==> src/rtl/elevator_ctrl.sv <==
// elevator_ctrl: SCAN-policy car controller with registered outputs.
// Optional ELEVATOR_REOPEN_EN: a call at the current floor reopens a closing door.
module elevator_ctrl #(
  parameter int BUTTONS_WIDTH = 8,
  parameter int FLOOR_W       = 3,
  parameter int DOOR_HOLD     = 20
) (
  input  logic                     clk,
  input  logic                     reset,
  input  logic [BUTTONS_WIDTH-1:0] buttons,
  input  logic                     sensor_up,
  input  logic                     sensor_down,
  input  logic [1:0]               sensor_door,
  output logic [1:0]               engine,
  output logic [1:0]               door,
  output logic [FLOOR_W-1:0]       floor,
  output logic [BUTTONS_WIDTH-1:0] requests
);

  localparam int CNT_W = $clog2(DOOR_HOLD + 1);
  localparam logic [FLOOR_W-1:0] TOP = FLOOR_W'(BUTTONS_WIDTH - 1);
  localparam logic [CNT_W-1:0] HOLD = CNT_W'(DOOR_HOLD);
  localparam logic [CNT_W-1:0] ONE = CNT_W'(1);

  localparam logic [1:0] ENG_STOP = 2'b00;
  localparam logic [1:0] ENG_UP   = 2'b01;
  localparam logic [1:0] ENG_DN   = 2'b10;
  localparam logic [1:0] DR_IDLE  = 2'b00;
  localparam logic [1:0] DR_OPEN  = 2'b01;
  localparam logic [1:0] DR_CLOSE = 2'b10;

  typedef enum logic [2:0] {
    S_IDLE,
    S_UP,
    S_DOWN,
    S_OPEN,
    S_HOLD,
    S_CLOSE
  } state_t;

  state_t                   r_state, w_state;
  logic [1:0]               r_engine, w_engine;
  logic [1:0]               r_door, w_door;
  logic [FLOOR_W-1:0]       r_floor, w_floor;
  logic [BUTTONS_WIDTH-1:0] r_req, w_req;
  logic                     r_dir_up, w_dir_up;
  logic [CNT_W-1:0]         r_cnt, w_cnt;

  logic [BUTTONS_WIDTH-1:0] w_cur;
  logic [BUTTONS_WIDTH-1:0] w_set;
  logic [BUTTONS_WIDTH-1:0] w_clr;
  logic                     w_above;
  logic                     w_below;

  // Pending-call summary relative to the current floor.
  always_comb begin
    w_cur   = BUTTONS_WIDTH'(1) << r_floor;
    w_above = 1'b0;
    w_below = 1'b0;
    for (int i = 0; i < BUTTONS_WIDTH; i++) begin
      if (r_req[i] && (i > int'(r_floor))) w_above = 1'b1;
      if (r_req[i] && (i < int'(r_floor))) w_below = 1'b1;
    end
  end

  // Next state, next registered outputs and call latch/clear.
  always_comb begin
    w_state  = r_state;
    w_engine = r_engine;
    w_door   = r_door;
    w_floor  = r_floor;
    w_dir_up = r_dir_up;
    w_cnt    = r_cnt;
    w_set    = buttons;
    w_clr    = '0;
    unique case (r_state)
      S_IDLE: begin
        w_engine = ENG_STOP;
        w_door   = DR_IDLE;
        if (|(r_req & w_cur)) begin
          w_state = S_OPEN;
          w_door  = DR_OPEN;
        end else if (w_above && (r_dir_up || !w_below)) begin
          w_state  = S_UP;
          w_engine = ENG_UP;
          w_dir_up = 1'b1;
        end else if (w_below) begin
          w_state  = S_DOWN;
          w_engine = ENG_DN;
          w_dir_up = 1'b0;
        end
      end
      S_UP: begin
        if (sensor_up) begin
          if (r_floor == TOP) begin
            w_engine = ENG_STOP;
            w_state  = S_IDLE;
          end else begin
            w_floor = r_floor + FLOOR_W'(1);
            if (r_req[w_floor]) begin
              w_engine = ENG_STOP;
              w_door   = DR_OPEN;
              w_state  = S_OPEN;
            end
          end
        end
      end
      S_DOWN: begin
        if (sensor_down) begin
          if (r_floor == '0) begin
            w_engine = ENG_STOP;
            w_state  = S_IDLE;
          end else begin
            w_floor = r_floor - FLOOR_W'(1);
            if (r_req[w_floor]) begin
              w_engine = ENG_STOP;
              w_door   = DR_OPEN;
              w_state  = S_OPEN;
            end
          end
        end
      end
      S_OPEN: begin
        if (sensor_door == DR_OPEN) begin
          w_clr   = w_cur;
          w_door  = DR_IDLE;
          w_cnt   = HOLD;
          w_state = S_HOLD;
        end
      end
      S_HOLD: begin
        w_set = buttons & ~w_cur;
        if (buttons[r_floor]) begin
          w_cnt = HOLD;
        end else if (r_cnt == ONE) begin
          w_cnt   = '0;
          w_door  = DR_CLOSE;
          w_state = S_CLOSE;
        end else begin
          w_cnt = r_cnt - ONE;
        end
      end
      S_CLOSE: begin
`ifdef ELEVATOR_REOPEN_EN
        w_set = buttons & ~w_cur;
        if (buttons[r_floor]) begin
          w_door  = DR_OPEN;
          w_state = S_OPEN;
        end else if (sensor_door == DR_CLOSE) begin
          w_door  = DR_IDLE;
          w_state = S_IDLE;
        end
`else
        if (sensor_door == DR_CLOSE) begin
          w_door  = DR_IDLE;
          w_state = S_IDLE;
        end
`endif
      end
      default: begin
        w_state  = S_IDLE;
        w_engine = ENG_STOP;
        w_door   = DR_IDLE;
      end
    endcase
    w_req = (r_req | w_set) & ~w_clr;
  end

  // State and output registers with synchronous active-low reset.
  always_ff @(posedge clk) begin
    if (!reset) begin
      r_state  <= S_IDLE;
      r_engine <= ENG_STOP;
      r_door   <= DR_IDLE;
      r_floor  <= '0;
      r_req    <= '0;
      r_dir_up <= 1'b1;
      r_cnt    <= '0;
    end else begin
      r_state  <= w_state;
      r_engine <= w_engine;
      r_door   <= w_door;
      r_floor  <= w_floor;
      r_req    <= w_req;
      r_dir_up <= w_dir_up;
      r_cnt    <= w_cnt;
    end
  end

  assign engine   = r_engine;
  assign door     = r_door;
  assign floor    = r_floor;
  assign requests = r_req;

endmodule

==> config.mk <==
export PLATFORM = ihp-sg13g2
export DESIGN_NAME = elevator_ctrl
export DESIGN_NICKNAME = d
export VERILOG_FILES = /design/src/rtl/elevator_ctrl.sv
export SDC_FILE = /design/constraint.sdc
export NUM_CORES = 1
export LEC_CHECK = 0
export ABC_AREA = 1
export BUFFER_PORTS_ARGS = -buffer_cell sg13g2_buf_4
export CAP_MARGIN = 10
export CORE_MARGIN = 20
export CORE_UTILIZATION = 53
export CTS_BUF_LIST = sg13g2_buf_16
export DETAILED_ROUTE_END_ITERATION = 6
export PLACE_DENSITY_LB_ADDON = 0.08
export SLEW_MARGIN = 20
export SYNTH_ARGS = -nofsm -noshare
export SYNTH_HDL_FRONTEND = slang
export SYNTH_SLANG_ARGS = --single-unit
==> constraint.sdc <==
create_clock -name clk -period 1.23 [get_ports clk]
set_input_delay 0.0615 -clock clk [delete_from_list [all_inputs] [get_ports clk]]
set_output_delay 0.0615 -clock clk [all_outputs]
set_load 0.1 [all_outputs]
**Word level (Yosys, flattened, before mapping)**

Index checks and enable logic that the tools add are counted.

- Register bits after elaboration: 24
- Bits of input ports: 14
- Output and inout port bits: 15
- Word-level logic and storage cells: 158

- Add/subtract/negate cells: 3
- Magnitude comparators: 17
- Equal/unequal tests: 22
- Shift-type cells: 1
- Mux-type cells: 70
- Bitwise gates (word level): 8
- Reductions and logical operators: 30

Operators by type and width:

| cell | number |
|---|---|
| 2-to-1 mux 3 bit | 17 |
| 2-to-1 mux 2 bit | 19 |
| AND 8 bit | 3 |
| 2-to-1 mux 8 bit | 3 |
| 2-to-1 mux 1 bit | 20 |
| inequality test 2 bit (second input constant) | 10 |
| one-hot mux 3 bit (6 select lines) | 1 |
| NOT 8 bit | 2 |
| logical AND 1 bit | 15 |
| 2-to-1 mux 5 bit | 3 |
| greater-than comparator 3 bit (first input constant) | 4 |
| < comparator 3 x 4 -> 1 bit (second input constant) | 3 |
| one-hot mux 2 bit (6 select lines) | 1 |
| one-hot mux 5 bit (2 select lines) | 1 |
| AND reduction 10 bit | 1 |
| AND reduction 5 bit | 2 |
| binary-select mux 1 bit (select 3 bit) | 3 |
| == test 3 bit (second input constant) | 3 |
| < comparator 3 bit (first input constant) | 3 |
| AND reduction 9 bit | 1 |
| bitwise OR 8 bit | 1 |
| one-hot mux 2 bit (4 select lines) | 1 |
| OR reduction 8 bit | 1 |
| left shift 1 x 3 -> 8 bit (first input constant) | 1 |
| other kinds (23) | 32 |

**Depth between registers and ports, before layout**

Gate-level depths: netlist of run 1.

- Depth in word-level cells: 15
- Gate-level depth with buffers: 14

**Worst setup path before layout of run 1**

Ideal clock, no wire load.

- Path type: register to register
- Start point: register r_floor[0] (netlist: floor[0])
- End point: register r_state[0]
- Data arrival time: 1.439 ns
- Data required time: 1.112 ns
- Path slack: -0.326 ns
- Cell stages (with the launch flop): 14
- Path buffers: 1
- Period minus slack after synthesis: 1.556 ns
- Cell sequence: dfrbpq_1 buf_4 nand2_1 nand2_1 nor2_1 nor2_1 nand2_1 nand3_1 nand2_2 nor2_2 nand2_1 nor2_2 nand2_1 nor2b_1

- Cells in the longest elaborated chain, start to end: 15

RTL lines:

| item | line | RTL |
|---|---|---|
| start: declaration | 44 | `logic [FLOOR_W-1:0] r_floor, w_floor;` |
| start signal: assignment | 183 | `r_floor <= w_floor;` |
| < comparator 1 x 3 -> 1 bit | 62 | `if (r_req[i] && (i < int'(r_floor))) w_below = 1'b1;` |
| logical AND 1 bit | 62 |  |
| 2-to-1 mux 1 bit (7 in series) | 62 |  |
| zero test 1 bit | 83 | `end else if (w_above && (r_dir_up \|\| !w_below)) begin` |
| logical OR 1 bit | 83 |  |
| logical AND 1 bit | 83 |  |
| 2-to-1 mux 3 bit | 83 |  |
| 2-to-1 mux 3 bit | 80 | `if (\|(r_req & w_cur)) begin` |
| one-hot mux 3 bit (6 select lines) | 76 | `unique case (r_state)` |
| end signal: assignment | 180 | `r_state <= w_state;` |
| end: declaration | 41 | `state_t r_state, w_state;` |

Several ways; a longest one is shown, not always the timed one. The select of a mux whose other input is x is not followed.
A chain may end at the register's enable or synchronous reset.

**Worst setup path after layout of run 1**

Same ends and word-level chain as after synthesis.

==> metrics.yaml, run 1 <==
grt:
  grtUsageTotal: 0.0755
  grt-ovfl-total: 0
  grt_max_degree: 9
  antenna_found_initial: 0
  grt_pass1_wl_mm: 12.0
  grt_pass1_vias: 1994
detailed_routing:
  finalWirelength_mm: 7.96
  vias: 2212
  wl_per_cell_um: 20.4
  drc: 0
  via_per_inst: 5.67
  dr.first_iter.drc_count: 143
  drt_pre_antenna_iters: 4
  ant_nets: 0
clock_tree:
  cts_buffers: 5
  cts.sinks: 24
  clk_pin_slew_worst_paths_ps: 20
  cts_buffer_depth: 2
  cts_htree_levels: 2
  cts_tree: "done"
  root_buffer: "buf_16"
  insertion_delay_ps: 140
die:
  die_area_mm2: 0.0143
  tap_cells: 0
  rows: 20
  boundaryPins: 29
  fp.dieH_um: 120
  core_mm2: 0.00599
  die_w_um: 120
  start_util: 0.563
power:
  combinationalPowerShare: 0.529
  ir_drop_uv: 9050
  power.clock.fraction: 0.171
  power_leakage_nw: 118
  power_density_mw_per_mm2: 1060
  p_seq_frac: 0.300
  switching_share: 0.403
  power.switching_mw: 1.99
  internal-power_mw: 2.95
timing:
  worstMarginPinSlew_ps: 228
  hold_viol_final: 0
  finClkSkew_ps: 2.15
  max_freq_ghz: 0.764
  fin_ws_ps: -79.0
  fin_tns_setup_ps: -361
  maxSlewViolCount: 0
  setup_viol: 10
  fanout_violations: 0
  relSlewSlack: 0.909
  holdWs_ps: 112
  min_period_ps: 1310
  finalCritPeriodShare: 1.06
  rsz0062_at_grt: "true"
yosys:
  synth.avg_cell_area_um2: 11.6
  syn_inst: 290
  ys_warn_count: 1
  ys_seq_elements: 24
  netlist_area_mm2: 0.00337
  yosysSeqAreaShare: 0.349
  synth_cell_type_count: 26
layout:
  nets: 403
  final_cell_area_mm2: 0.00466
  layout_commonest_cell: "nand2_1"
  final_cell_mix: "nand2_1, buf_1, nor2_1, buf_4"
  antennaDiodeCount: 0
  layout-drive-gt1-share: 0.279
  final_core_util: 0.778
  area_delta_synth_final_pct: 38.1
placed_design:
  dp_hpwl_mm: 6.07
  io_buffers: 28
  dpl_cell_area_mm2: 0.00412
  place_congestion: 0.489
setup_path:
  crit_fanout: 6
  crit_path_end_kind: "flop"
  worstSetupPathType: "flop to flop"
  required_ps: 1250
  critPathLaunchType: "flop"
  cp.arrival_ps: 1330
status:
  status: "finished with violations"
  violations: "setup timing"
hold_path:
  min_path_type: "primary input to flop"
run:
  max_cap_violations: 0
[logic make-up after synthesis]
family | count (synthesis) | share of synthesized area
XOR/XNOR | 4 | 0.0172
other | 1 | 0.00215
AND/OR/NAND/NOR | 178 | 0.424
flip-flops | 24 | 0.349
AO/OA/AOI/OAI | 50 | 0.135
buffers and inverters | 33 | 0.0726
[power groups by stage]
stage	Clock [mW]	Combinational (mW)	Sequential, mW
3_3_place_gp	0	2.24	1.46
5_1_grt	0.885	2.84	1.50
4_1_cts	0.856	2.38	1.46
6_report	0.843	2.62	1.48
3_5_place_dp	0	2.25	1.47
2_1_floorplan	0	1.40	1.77
[routing by layer]
metal	vias up	track usage	wire length, um
Metal5	-	0.000513	16
Metal4	2	0.00101	581
Metal3	86	0.111	3240
Metal2	1002	0.201	4120
Metal1	1122	-	-
[timing repair]
item | 4_1_cts | 5_1_grt
setup buffers | 5 | 12
resized for setup | 11 | 32
pin swaps | 6 | 13
endpoints found under the setup margin | 10 | 15
hold buffers | 0 | 0
[worst max-delay path, stage by stage, from the launching register on]
cell	delay, ps
dfrbpq_2	230
buf_2	130
nand2_1	80
nand2_1	70
nand2_1	60
nand2_1	60
nand2_2	50
nand3_1	60
nand2_2	60
nor2_2	80
nand2_2	60
nor2_2	100
nand2_2	60
nor2b_1	80
[layout make-up]
class | count | area (um^2)
clock inverters | 3 | 16.3
tie cells | 24 | 174
multi-input cells | 232 | 2080
flip-flops and latches | 24 | 1200
repair buffers | 75 | 795
clock buffers | 5 | 227
inverters | 27 | 161
fillers | 271 | 1330
[Yosys cell counts]
cell,instances,area (um^2)
a21oi_1,25,227
a22oi_1,1,10.8
and2_1,1,9.07
buf_1,2,14.5
buf_16,1,45.4
buf_2,2,18.1
buf_4,1,14.5
dfrbpq_1,24,1180
inv_1,24,131
inv_2,3,21.8
nand2_1,81,588
nand2_2,6,65.3
nand2b_1,6,54.4
nand3_1,17,154
nand3b_1,2,25.4
nand4_1,1,10.9
nor2_1,42,305
nor2_2,6,65.3
nor2b_1,8,72.6
nor3_1,6,54.4
nor3_2,1,16.3
nor4_1,1,10.9
o21ai_1,24,218
tiehi,1,7.26
xnor2_1,3,43.5
xor2_1,1,14.5
[sequential cells by signal, indices dropped and copies added, names as in the netlist]
name	count
door	2
r_dir_up	1
floor	3
requests	8
engine	2
r_state	3
r_cnt	5
[worst paths after layout]
kind         cells past startpoint          end       start  slack [ps]
max                             13   r_state[0]    floor[0]         -80
max reg2reg                     13   r_state[0]    floor[0]         -80
min                              3  requests[1]  buttons[1]         110
min reg2reg                      2    engine[0]   engine[0]         300
[per-stage QoR]
stage	std cells	setup WS [ps]	power, mW
after floorplan	313	-100	3.17
after global placement	365	-93.6	3.70
after detailed placement	365	-70.8	3.73
after CTS	378	-37.3	4.70
after global routing	390	-190	5.23
final	390	-79.0	4.94
Note: power is estimated with default switching activity, not from simulation.
==> run 2: changes to the inputs <==
--- a/config.mk
+++ b/config.mk
@@ -5,7 +5,6 @@
 export SDC_FILE = /design/constraint.sdc
 export NUM_CORES = 1
 export LEC_CHECK = 0
-export ABC_AREA = 1
 export BUFFER_PORTS_ARGS = -buffer_cell sg13g2_buf_4
 export CAP_MARGIN = 10
 export CORE_MARGIN = 20
==> run 2 against run 1 <==
  * The flow still finishes with violations (setup timing)
  * Global-route usage increased by 0.59 points
  * First-iteration DRC count increased by 20%
  * Clock power rose by 1%
  * Count of clock-buffer cells in the layout unchanged
  * Register-to-register slack worse by 150 ps
  * Largest power group unchanged
==> metrics.yaml, run 2 <==
setup_path:
  worstSetupPathType: "flop to flop"
  cpMaxStageDelayCell: "a221oi_1"
  cp.arrival_ps: 1480  # +150 ps
  crit_buf_inv: 3  # +2
  required_ps: 1240  # about the same
  crit_path_end_kind: "flop"
  path_common_cell: "a221oi_1"
  critPathMaxStageDelay_ps: 260  # +30 ps
  critPathLaunchType: "flop"
  critPathTopFamily: "compound AO/OA/AOI/OAI gates"
  r2r-start: "floor[1]"
  crit_chain: "buf_8 -> buf_2 -> and3_1 -> a21o_1 -> a221oi_1 -> a221oi_1 -> nand3_1 -> buf_2 -> a221oi_1 -> nor3_2"
  crit_fanout: 8  # +2
  crit_start: "floor[1]"
detailed_routing:
  drc: 0  # unchanged
  finalWirelength_mm: 9.08  # +14%
  via_per_inst: 5.90  # +3.9%
  drt_pre_antenna_iters: 4  # unchanged
  wl_per_cell_um: 22.6  # +11%
  dr.first_iter.drc_count: 172  # +20%
  vias: 2370  # +7.1%
  ant_nets: 0  # unchanged
clock_tree:
  cts_buffer_depth: 2  # unchanged
  cts_htree_levels: 2  # unchanged
  insertion_delay_ps: 140  # about the same
  clk_pin_slew_worst_paths_ps: 20  # about the same
  root_buffer: "buf_16"
  cts_buffers: 5  # unchanged
  cts.sinks: 24  # unchanged
  cts_tree: "done"
yosys:
  synth_area_leaders: "dfrbpq_1, o21ai_1, a21oi_1"
  ys_seq_elements: 24  # unchanged
  yosysSeqAreaShare: 0.332  # -0.0169
  synth_top_area_frac: 0.332  # -0.0169
  syn_inst: 255  # -12%
  synth_most_common_cell: "o21ai_1"
  ys_warn_count: 1  # unchanged
  synth_cell_type_count: 33  # +27%
  synth.top_cells.by_count: "o21ai_1, nor2_1, dfrbpq_1, nand2_1, a21oi_1"
  ys.flop_type: "dfrbpq_1"
  synth_area_leader_cell: "dfrbpq_1"
  synth.avg_cell_area_um2: 13.9  # +20%
  netlist_area_mm2: 0.00355  # +5.1%
grt:
  antenna_found_initial: 0  # unchanged
  grtUsageTotal: 0.0814  # +0.00587
  grt_pass1_wl_mm: 13.3  # +11%
  grt-ovfl-total: 0  # unchanged
  grt_max_degree: 9  # unchanged
  grt_pass1_vias: 2184  # +9.5%
power:
  ir_drop_uv: 9840  # +8.6%
  power_density_mw_per_mm2: 870  # -18%
  power_leakage_nw: 109  # -7.3%
placed_design:
  place_congestion: 0.502  # +2.8%
  io_buffers: 28  # unchanged
  dp_hpwl_mm: 6.60  # +8.6%
  dpl_cell_area_mm2: 0.00462  # +12%
  pre_cts_ws_ps: -204  # -133 ps
  dpl.cell_count: 378  # +3.6%
die:
  rows: 20  # unchanged
  fp.dieH_um: 122  # +1.7%
  core_mm2: 0.00617  # +3.0%
  tap_cells: 0  # unchanged
  die_w_um: 122  # +1.7%
  die_area_mm2: 0.0148  # +3.4%
  boundaryPins: 29  # unchanged
  start_util: 0.575  # +0.0114
timing:
  worstMarginPinSlew_ps: 225  # -2.91 ps
  rsz0062_at_grt: "true"
  fanout_violations: 0  # unchanged
  hold_viol_final: 0  # unchanged
  setup_viol: 11  # +1
  relSlewSlack: 0.910  # +0.00116
  fin_ws_ps: -233  # -154 ps
  finClkSkew_ps: 2.65  # +0.495 ps
  min_period_ps: 1460  # +154 ps
  maxSlewViolCount: 0  # unchanged
  max_freq_ghz: 0.683  # -11%
  finalCritPeriodShare: 1.19  # +0.125
  fin_tns_setup_ps: -1480  # -1120 ps
  holdWs_ps: 117  # +4.64 ps
status:
  violations: "setup timing"
  status: "finished with violations"
layout:
  nets: 415  # +3.0%
  layout_commonest_cell: "buf_1"
  final_cell_area_mm2: 0.00514  # +10%
  fill_cells: 244  # -10%
  layout-drive-gt1-share: 0.246  # -0.0332
  largest_reg_flops: 8  # unchanged
  final_cell_mix: "buf_1, buf_4, o21ai_1, tiehi, buf_2"
  fin_cells: 402  # +3.1%
  antennaDiodeCount: 0  # unchanged
  area_delta_synth_final_pct: 45.1
run:
  max_cap_violations: 0  # unchanged
hold_path:
  hp-start: "buttons[6]"
  min_path_type: "primary input to flop"
[run 2: cell types whose count changed in the layout (fill, tap and decap cells not counted), moves of 7 or more]
cell | before | now
nand3_1 | 17 | 6
buf_1 | 37 | 69
buf_2 | 8 | 22
a21o_1 | 0 | 8
nand2_1 | 68 | 21
mux2_1 | 0 | 8
inv_1 | 22 | 10
nor2_2 | 13 | 6
nand2_2 | 19 | 3
nor2_1 | 35 | 20
a221oi_1 | 0 | 13
[run 2: cell families (layout without fill, tap and decap cells)]
kind of cell,after synthesis,in the layout,share of synthesized area
mux,8,8,0.0409
other cells,1,24,0.00205
compound gates,77,77,0.229
buf+inv,21,145,0.0747
simple gates,117,117,0.293
xor+xnor,7,7,0.0287
flops,24,24,0.332
[run 2: per-layer routing]
| layer | routed length, um | track usage | vias up |
|---|---|---|---|
| Metal1 | - | - | 1195 |
| Metal2 | 4680 | 0.210 | 1033 |
| Metal3 | 3690 | 0.124 | 139 |
| Metal4 | 685 | 0.00195 | 3 |
| Metal5 | 22 | 0 | - |
[run 2: stage by stage]
| step | utilization | power [mW] |
|---|---|---|
| 4_1_cts | 0.801 | 4.26 |
| 3_3_place_gp | 0.749 | 3.25 |
| 5_1_grt | 0.834 | 4.69 |
| 6_report | 0.834 | 4.48 |
| 2_1_floorplan | - | 2.71 |
| 3_5_place_dp | 0.749 | 3.29 |
[run 2: worst register-to-register path, stage delays in order (launching register included)]
cell and delay [ps]:
dfrbpq_2 210, buf_8 100, buf_2 80, and3_1 110
a21o_1 70, a221oi_1 90, a221oi_1 260, nand3_1 110
buf_2 120, a221oi_1 130, nor3_2 60
[run 2: area by class of cell]
type | count | area, um^2 | share of cell area
multi-input cells | 209 | 2180 | 0.424
clock buffers | 5 | 227 | 0.0441
clock inverters | 3 | 16.3 | 0.00317
flip-flops and latches | 24 | 1190 | 0.232
repair buffers | 126 | 1280 | 0.250
tie cells | 24 | 174 | 0.0339
inverters | 11 | 67.1 | 0.0131
[run 2: final timing paths]
kind	to	slack, ps	depth (start not counted)
max	r_state[0]	-230	10
min	requests[6]	120	3
max reg2reg	r_state[0]	-230	10
min reg2reg	engine[0]	310	2
[run 2: where the power goes]
part | internal, mW | switching [mW] | total (mW)
clock network | 0.600 | 0.255 | 0.855
logic | 1.06 | 1.24 | 2.29
registers | 1.23 | 0.0980 | 1.33
[run 2: timing repair]
item / in CTS / in global routing
hold buffers: 0 / 0
endpoints found under the setup margin: 11 / 22
setup buffers: 6 / 13
pin swaps: 8 / 16
gates resized for setup: 9 / 32
==> run 3: changes to the inputs <==
--- a/config.mk
+++ b/config.mk
@@ -11,6 +11,7 @@
 export CORE_UTILIZATION = 53
 export CTS_BUF_LIST = sg13g2_buf_16
 export DETAILED_ROUTE_END_ITERATION = 6
+export GPL_TIMING_DRIVEN = 0
 export PLACE_DENSITY_LB_ADDON = 0.08
 export SLEW_MARGIN = 20
 export SYNTH_ARGS = -nofsm -noshare
==> constraint.sdc (replaced) <==
create_clock -name clk -period 1.23 [get_ports clk]
set_input_delay 0.369 -clock clk [delete_from_list [all_inputs] [get_ports clk]]
set_output_delay 0.369 -clock clk [all_outputs]
set_load 0.1 [all_outputs]
==> run 3 against run 2 <==
  * The run still ends with setup timing unresolved
  * Non-clock buffer count decreased by 31
  * Worst setup slack worse by 120 ps
  * Cell count down 7.7%
  * Global-route usage is 0.76 points higher
  * Critical path depth up 4
  * Flip-flop and latch count unchanged
  * Utilization grew 0.12 points
  * Routed wire length up 10%
  * Sequential share of layout area fell by 0.068 points
  * Maximum frequency shrank 7.6%
  * Largest cell class unchanged
  * Highest routed layer unchanged
==> metrics.yaml, run 3 (synthesis results as in run 2) <==
power:
  p_seq_frac: 0.289  # -0.008
  switching_share: 0.357  # +0.00165
  power.switching_mw: 1.64  # +2.8%
  power_leakage_nw: 119  # +9.0%
  finalPower_mw: 4.58  # +2.4%
  ir_drop_uv: 7390  # -25%
  internal-power_mw: 2.94  # +2.1%
  power_density_mw_per_mm2: 889  # +2.2%
  combinationalPowerShare: 0.525  # +0.012
  power.clock.fraction: 0.186  # -0.005
layout:
  nets: 384  # -7.5%
  area_delta_synth_final_pct: 45.3
  fill_cells: 206  # -16%
  layout_commonest_cell: "buf_1"
  layout-drive-gt1-share: 0.275  # +0.0287
  largest_reg_flops: 8  # unchanged
  final_cell_area_mm2: 0.00515  # +0.14%
  final_cell_mix: "buf_1, buf_4, o21ai_1, tiehi, nor2_1"
  antennaDiodeCount: 0  # unchanged
clock_tree:
  cts_htree_levels: 2  # unchanged
  insertion_delay_ps: 140  # about the same
  cts_tree: "done"
  cts.sinks: 24  # unchanged
  clk_pin_slew_worst_paths_ps: 20  # about the same
  cts_buffers: 5  # unchanged
  cts_buffer_depth: 2  # unchanged
  root_buffer: "buf_16"
timing:
  rsz0062_at_grt: "true"
  maxSlewViolCount: 0  # unchanged
  fanout_violations: 0  # unchanged
  worstMarginPinSlew_ps: 254  # +29.5 ps
  max_freq_ghz: 0.631  # -7.6%
  fin_ws_ps: -354  # -121 ps
  hold_viol_final: 0  # unchanged
  finClkSkew_ps: 2.45  # -0.198 ps
  relSlewSlack: 0.899  # -0.0118
  setup_viol: 20  # +9
  min_period_ps: 1580  # +121 ps
  finalCritPeriodShare: 1.29  # +0.0982
die:
  tap_cells: 0  # unchanged
  die_w_um: 122  # unchanged
  rows: 20  # unchanged
  die_area_mm2: 0.0148  # unchanged
  core_mm2: 0.00617  # unchanged
  start_util: 0.575  # unchanged
  fp.dieH_um: 122  # unchanged
  boundaryPins: 29  # unchanged
placed_design:
  pre_cts_ws_ps: -701  # -497 ps
  place_congestion: 0.500  # -0.42%
  dp_hpwl_mm: 6.19  # -6.2%
  dpl_cell_area_mm2: 0.00427  # -7.5%
  io_buffers: 28  # unchanged
setup_path:
  critPathMaxStageDelay_ps: 240  # -20 ps
  path_common_cell: "buf_16"
  worstSetupPathType: "flop to flop"
  crit_chain: "buf_16 -> buf_16 -> buf_16 -> buf_16 -> buf_1 -> o21ai_1 -> nand2_1 -> a22oi_1 -> a221oi_1 -> buf_1 -> buf_2 -> nand2_2 -> a22oi_1 -> nor2_1"
  critPathLaunchType: "flop"
  required_ps: 1250  # about the same
  cpMaxStageDelayCell: "a221oi_1"
  crit_path_end_kind: "flop"
  crit_fanout: 8  # unchanged
  cp.arrival_ps: 1600  # +120 ps
  crit_buf_inv: 7  # +4
  critPathTopFamily: "buffers and inverters"
detailed_routing:
  finalWirelength_mm: 9.99  # +10%
  dr.first_iter.drc_count: 202  # +17%
  drt-metal2-wl_mm: 4.80  # +2.7%
  wl_per_cell_um: 26.9  # +19%
  dr_wl_metal4_mm: 1.12  # +63%
  ant_nets: 0  # unchanged
  drt_pre_antenna_iters: 5  # +1
  via_per_inst: 6.56  # +11%
  vias: 2433  # +2.7%
  metal3_wirelength_mm: 4.00  # +8.5%
  drc: 0  # unchanged
grt:
  grt-ovfl-total: 0  # unchanged
  grtUsageTotal: 0.0890  # +0.00763
  antenna_found_initial: 0  # unchanged
  grt_max_degree: 9  # unchanged
  grt_pass1_wl_mm: 14.4  # +7.7%
  grt_pass1_vias: 2216  # +1.5%
run:
  max_cap_violations: 0  # unchanged
status:
  status: "finished with violations"
  violations: "setup timing"
hold_path:
  min_path_type: "flop to flop"
## run 3: cell count changes in the layout (fill, tap and decap cells not counted), moves of 3 or more
| cell | previous run | this run |
|---|---|---|
| nor2b_2 | 6 | 2 |
| nor2b_1 | 8 | 12 |
| buf_16 | 6 | 9 |
| buf_8 | 5 | 10 |
| buf_4 | 29 | 34 |
| nor2_2 | 6 | 3 |
| buf_2 | 22 | 11 |
| a21oi_2 | 2 | 6 |
| buf_1 | 69 | 36 |
| a21oi_1 | 19 | 15 |
| nor2_1 | 20 | 23 |
## run 3: worst paths after layout
kind | from | end | slack, ps | depth (start not counted)
max | floor[1] | engine[1] | -350 | 14
min reg2reg | door[1] | door[1] | 300 | 2
max reg2reg | floor[1] | engine[1] | -350 | 14
min | door[1] | door[1] | 300 | 2
## run 3: worst register-to-register path: stages, from the launching register on
cell and delay (ps):
dfrbpq_2 210, buf_16 80, buf_16 70, buf_16 70
buf_16 60, buf_1 70, o21ai_1 80, nand2_1 60
a22oi_1 90, a221oi_1 240, buf_1 140, buf_2 90
nand2_2 70, a22oi_1 100, nor2_1 50
## run 3: layout make-up
cell class | count | area, um^2 | area share
clock buffers | 5 | 227 | 0.0440
flip-flops and latches | 24 | 1190 | 0.231
plain buffers | 10 | 240 | 0.0465
tie cells | 24 | 174 | 0.0338
clock inverters | 3 | 16.3 | 0.00317
inverters | 11 | 65.3 | 0.0127
repair buffers | 85 | 1030 | 0.200
multi-input cells | 209 | 2200 | 0.428
## run 3: layer usage
layer	GRT usage	up-vias	share of wire
Metal5	0	-	0.0069
Metal4	0.00423	10	0.11
Metal3	0.131	193	0.40
Metal2	0.234	1096	0.48
Metal1	-	1134	-
## run 3: through the flow
stage               TNS (ps)  hold WS [ps]  std cells   util
floorplan              -1640           301        278      -
finish                 -3740           299        371  0.835
global placement       -2210           298        306  0.678
global route           -5240           312        371  0.835
CTS                    -2100           297        356  0.802
detailed placement     -9350           291        319  0.693
## run 3: repair_timing
action,in CTS,in global routing
setup endpoints to repair,24,22
hold endpoints to repair,0,0
gates resized for setup,37,22
hold buffers,0,0
setup buffers,29,16
pin swaps,29,16
## run 3: power by group through the flow
stage | registers [mW] | clock network (mW) | logic (mW)
after detailed placement | 1.34 | 0 | 1.79
final | 1.32 | 0.850 | 2.41
after global routing | 1.33 | 0.884 | 2.53
after CTS | 1.32 | 0.855 | 2.16
after floorplan | 1.58 | 0 | 1.14
after global placement | 1.35 | 0 | 1.72
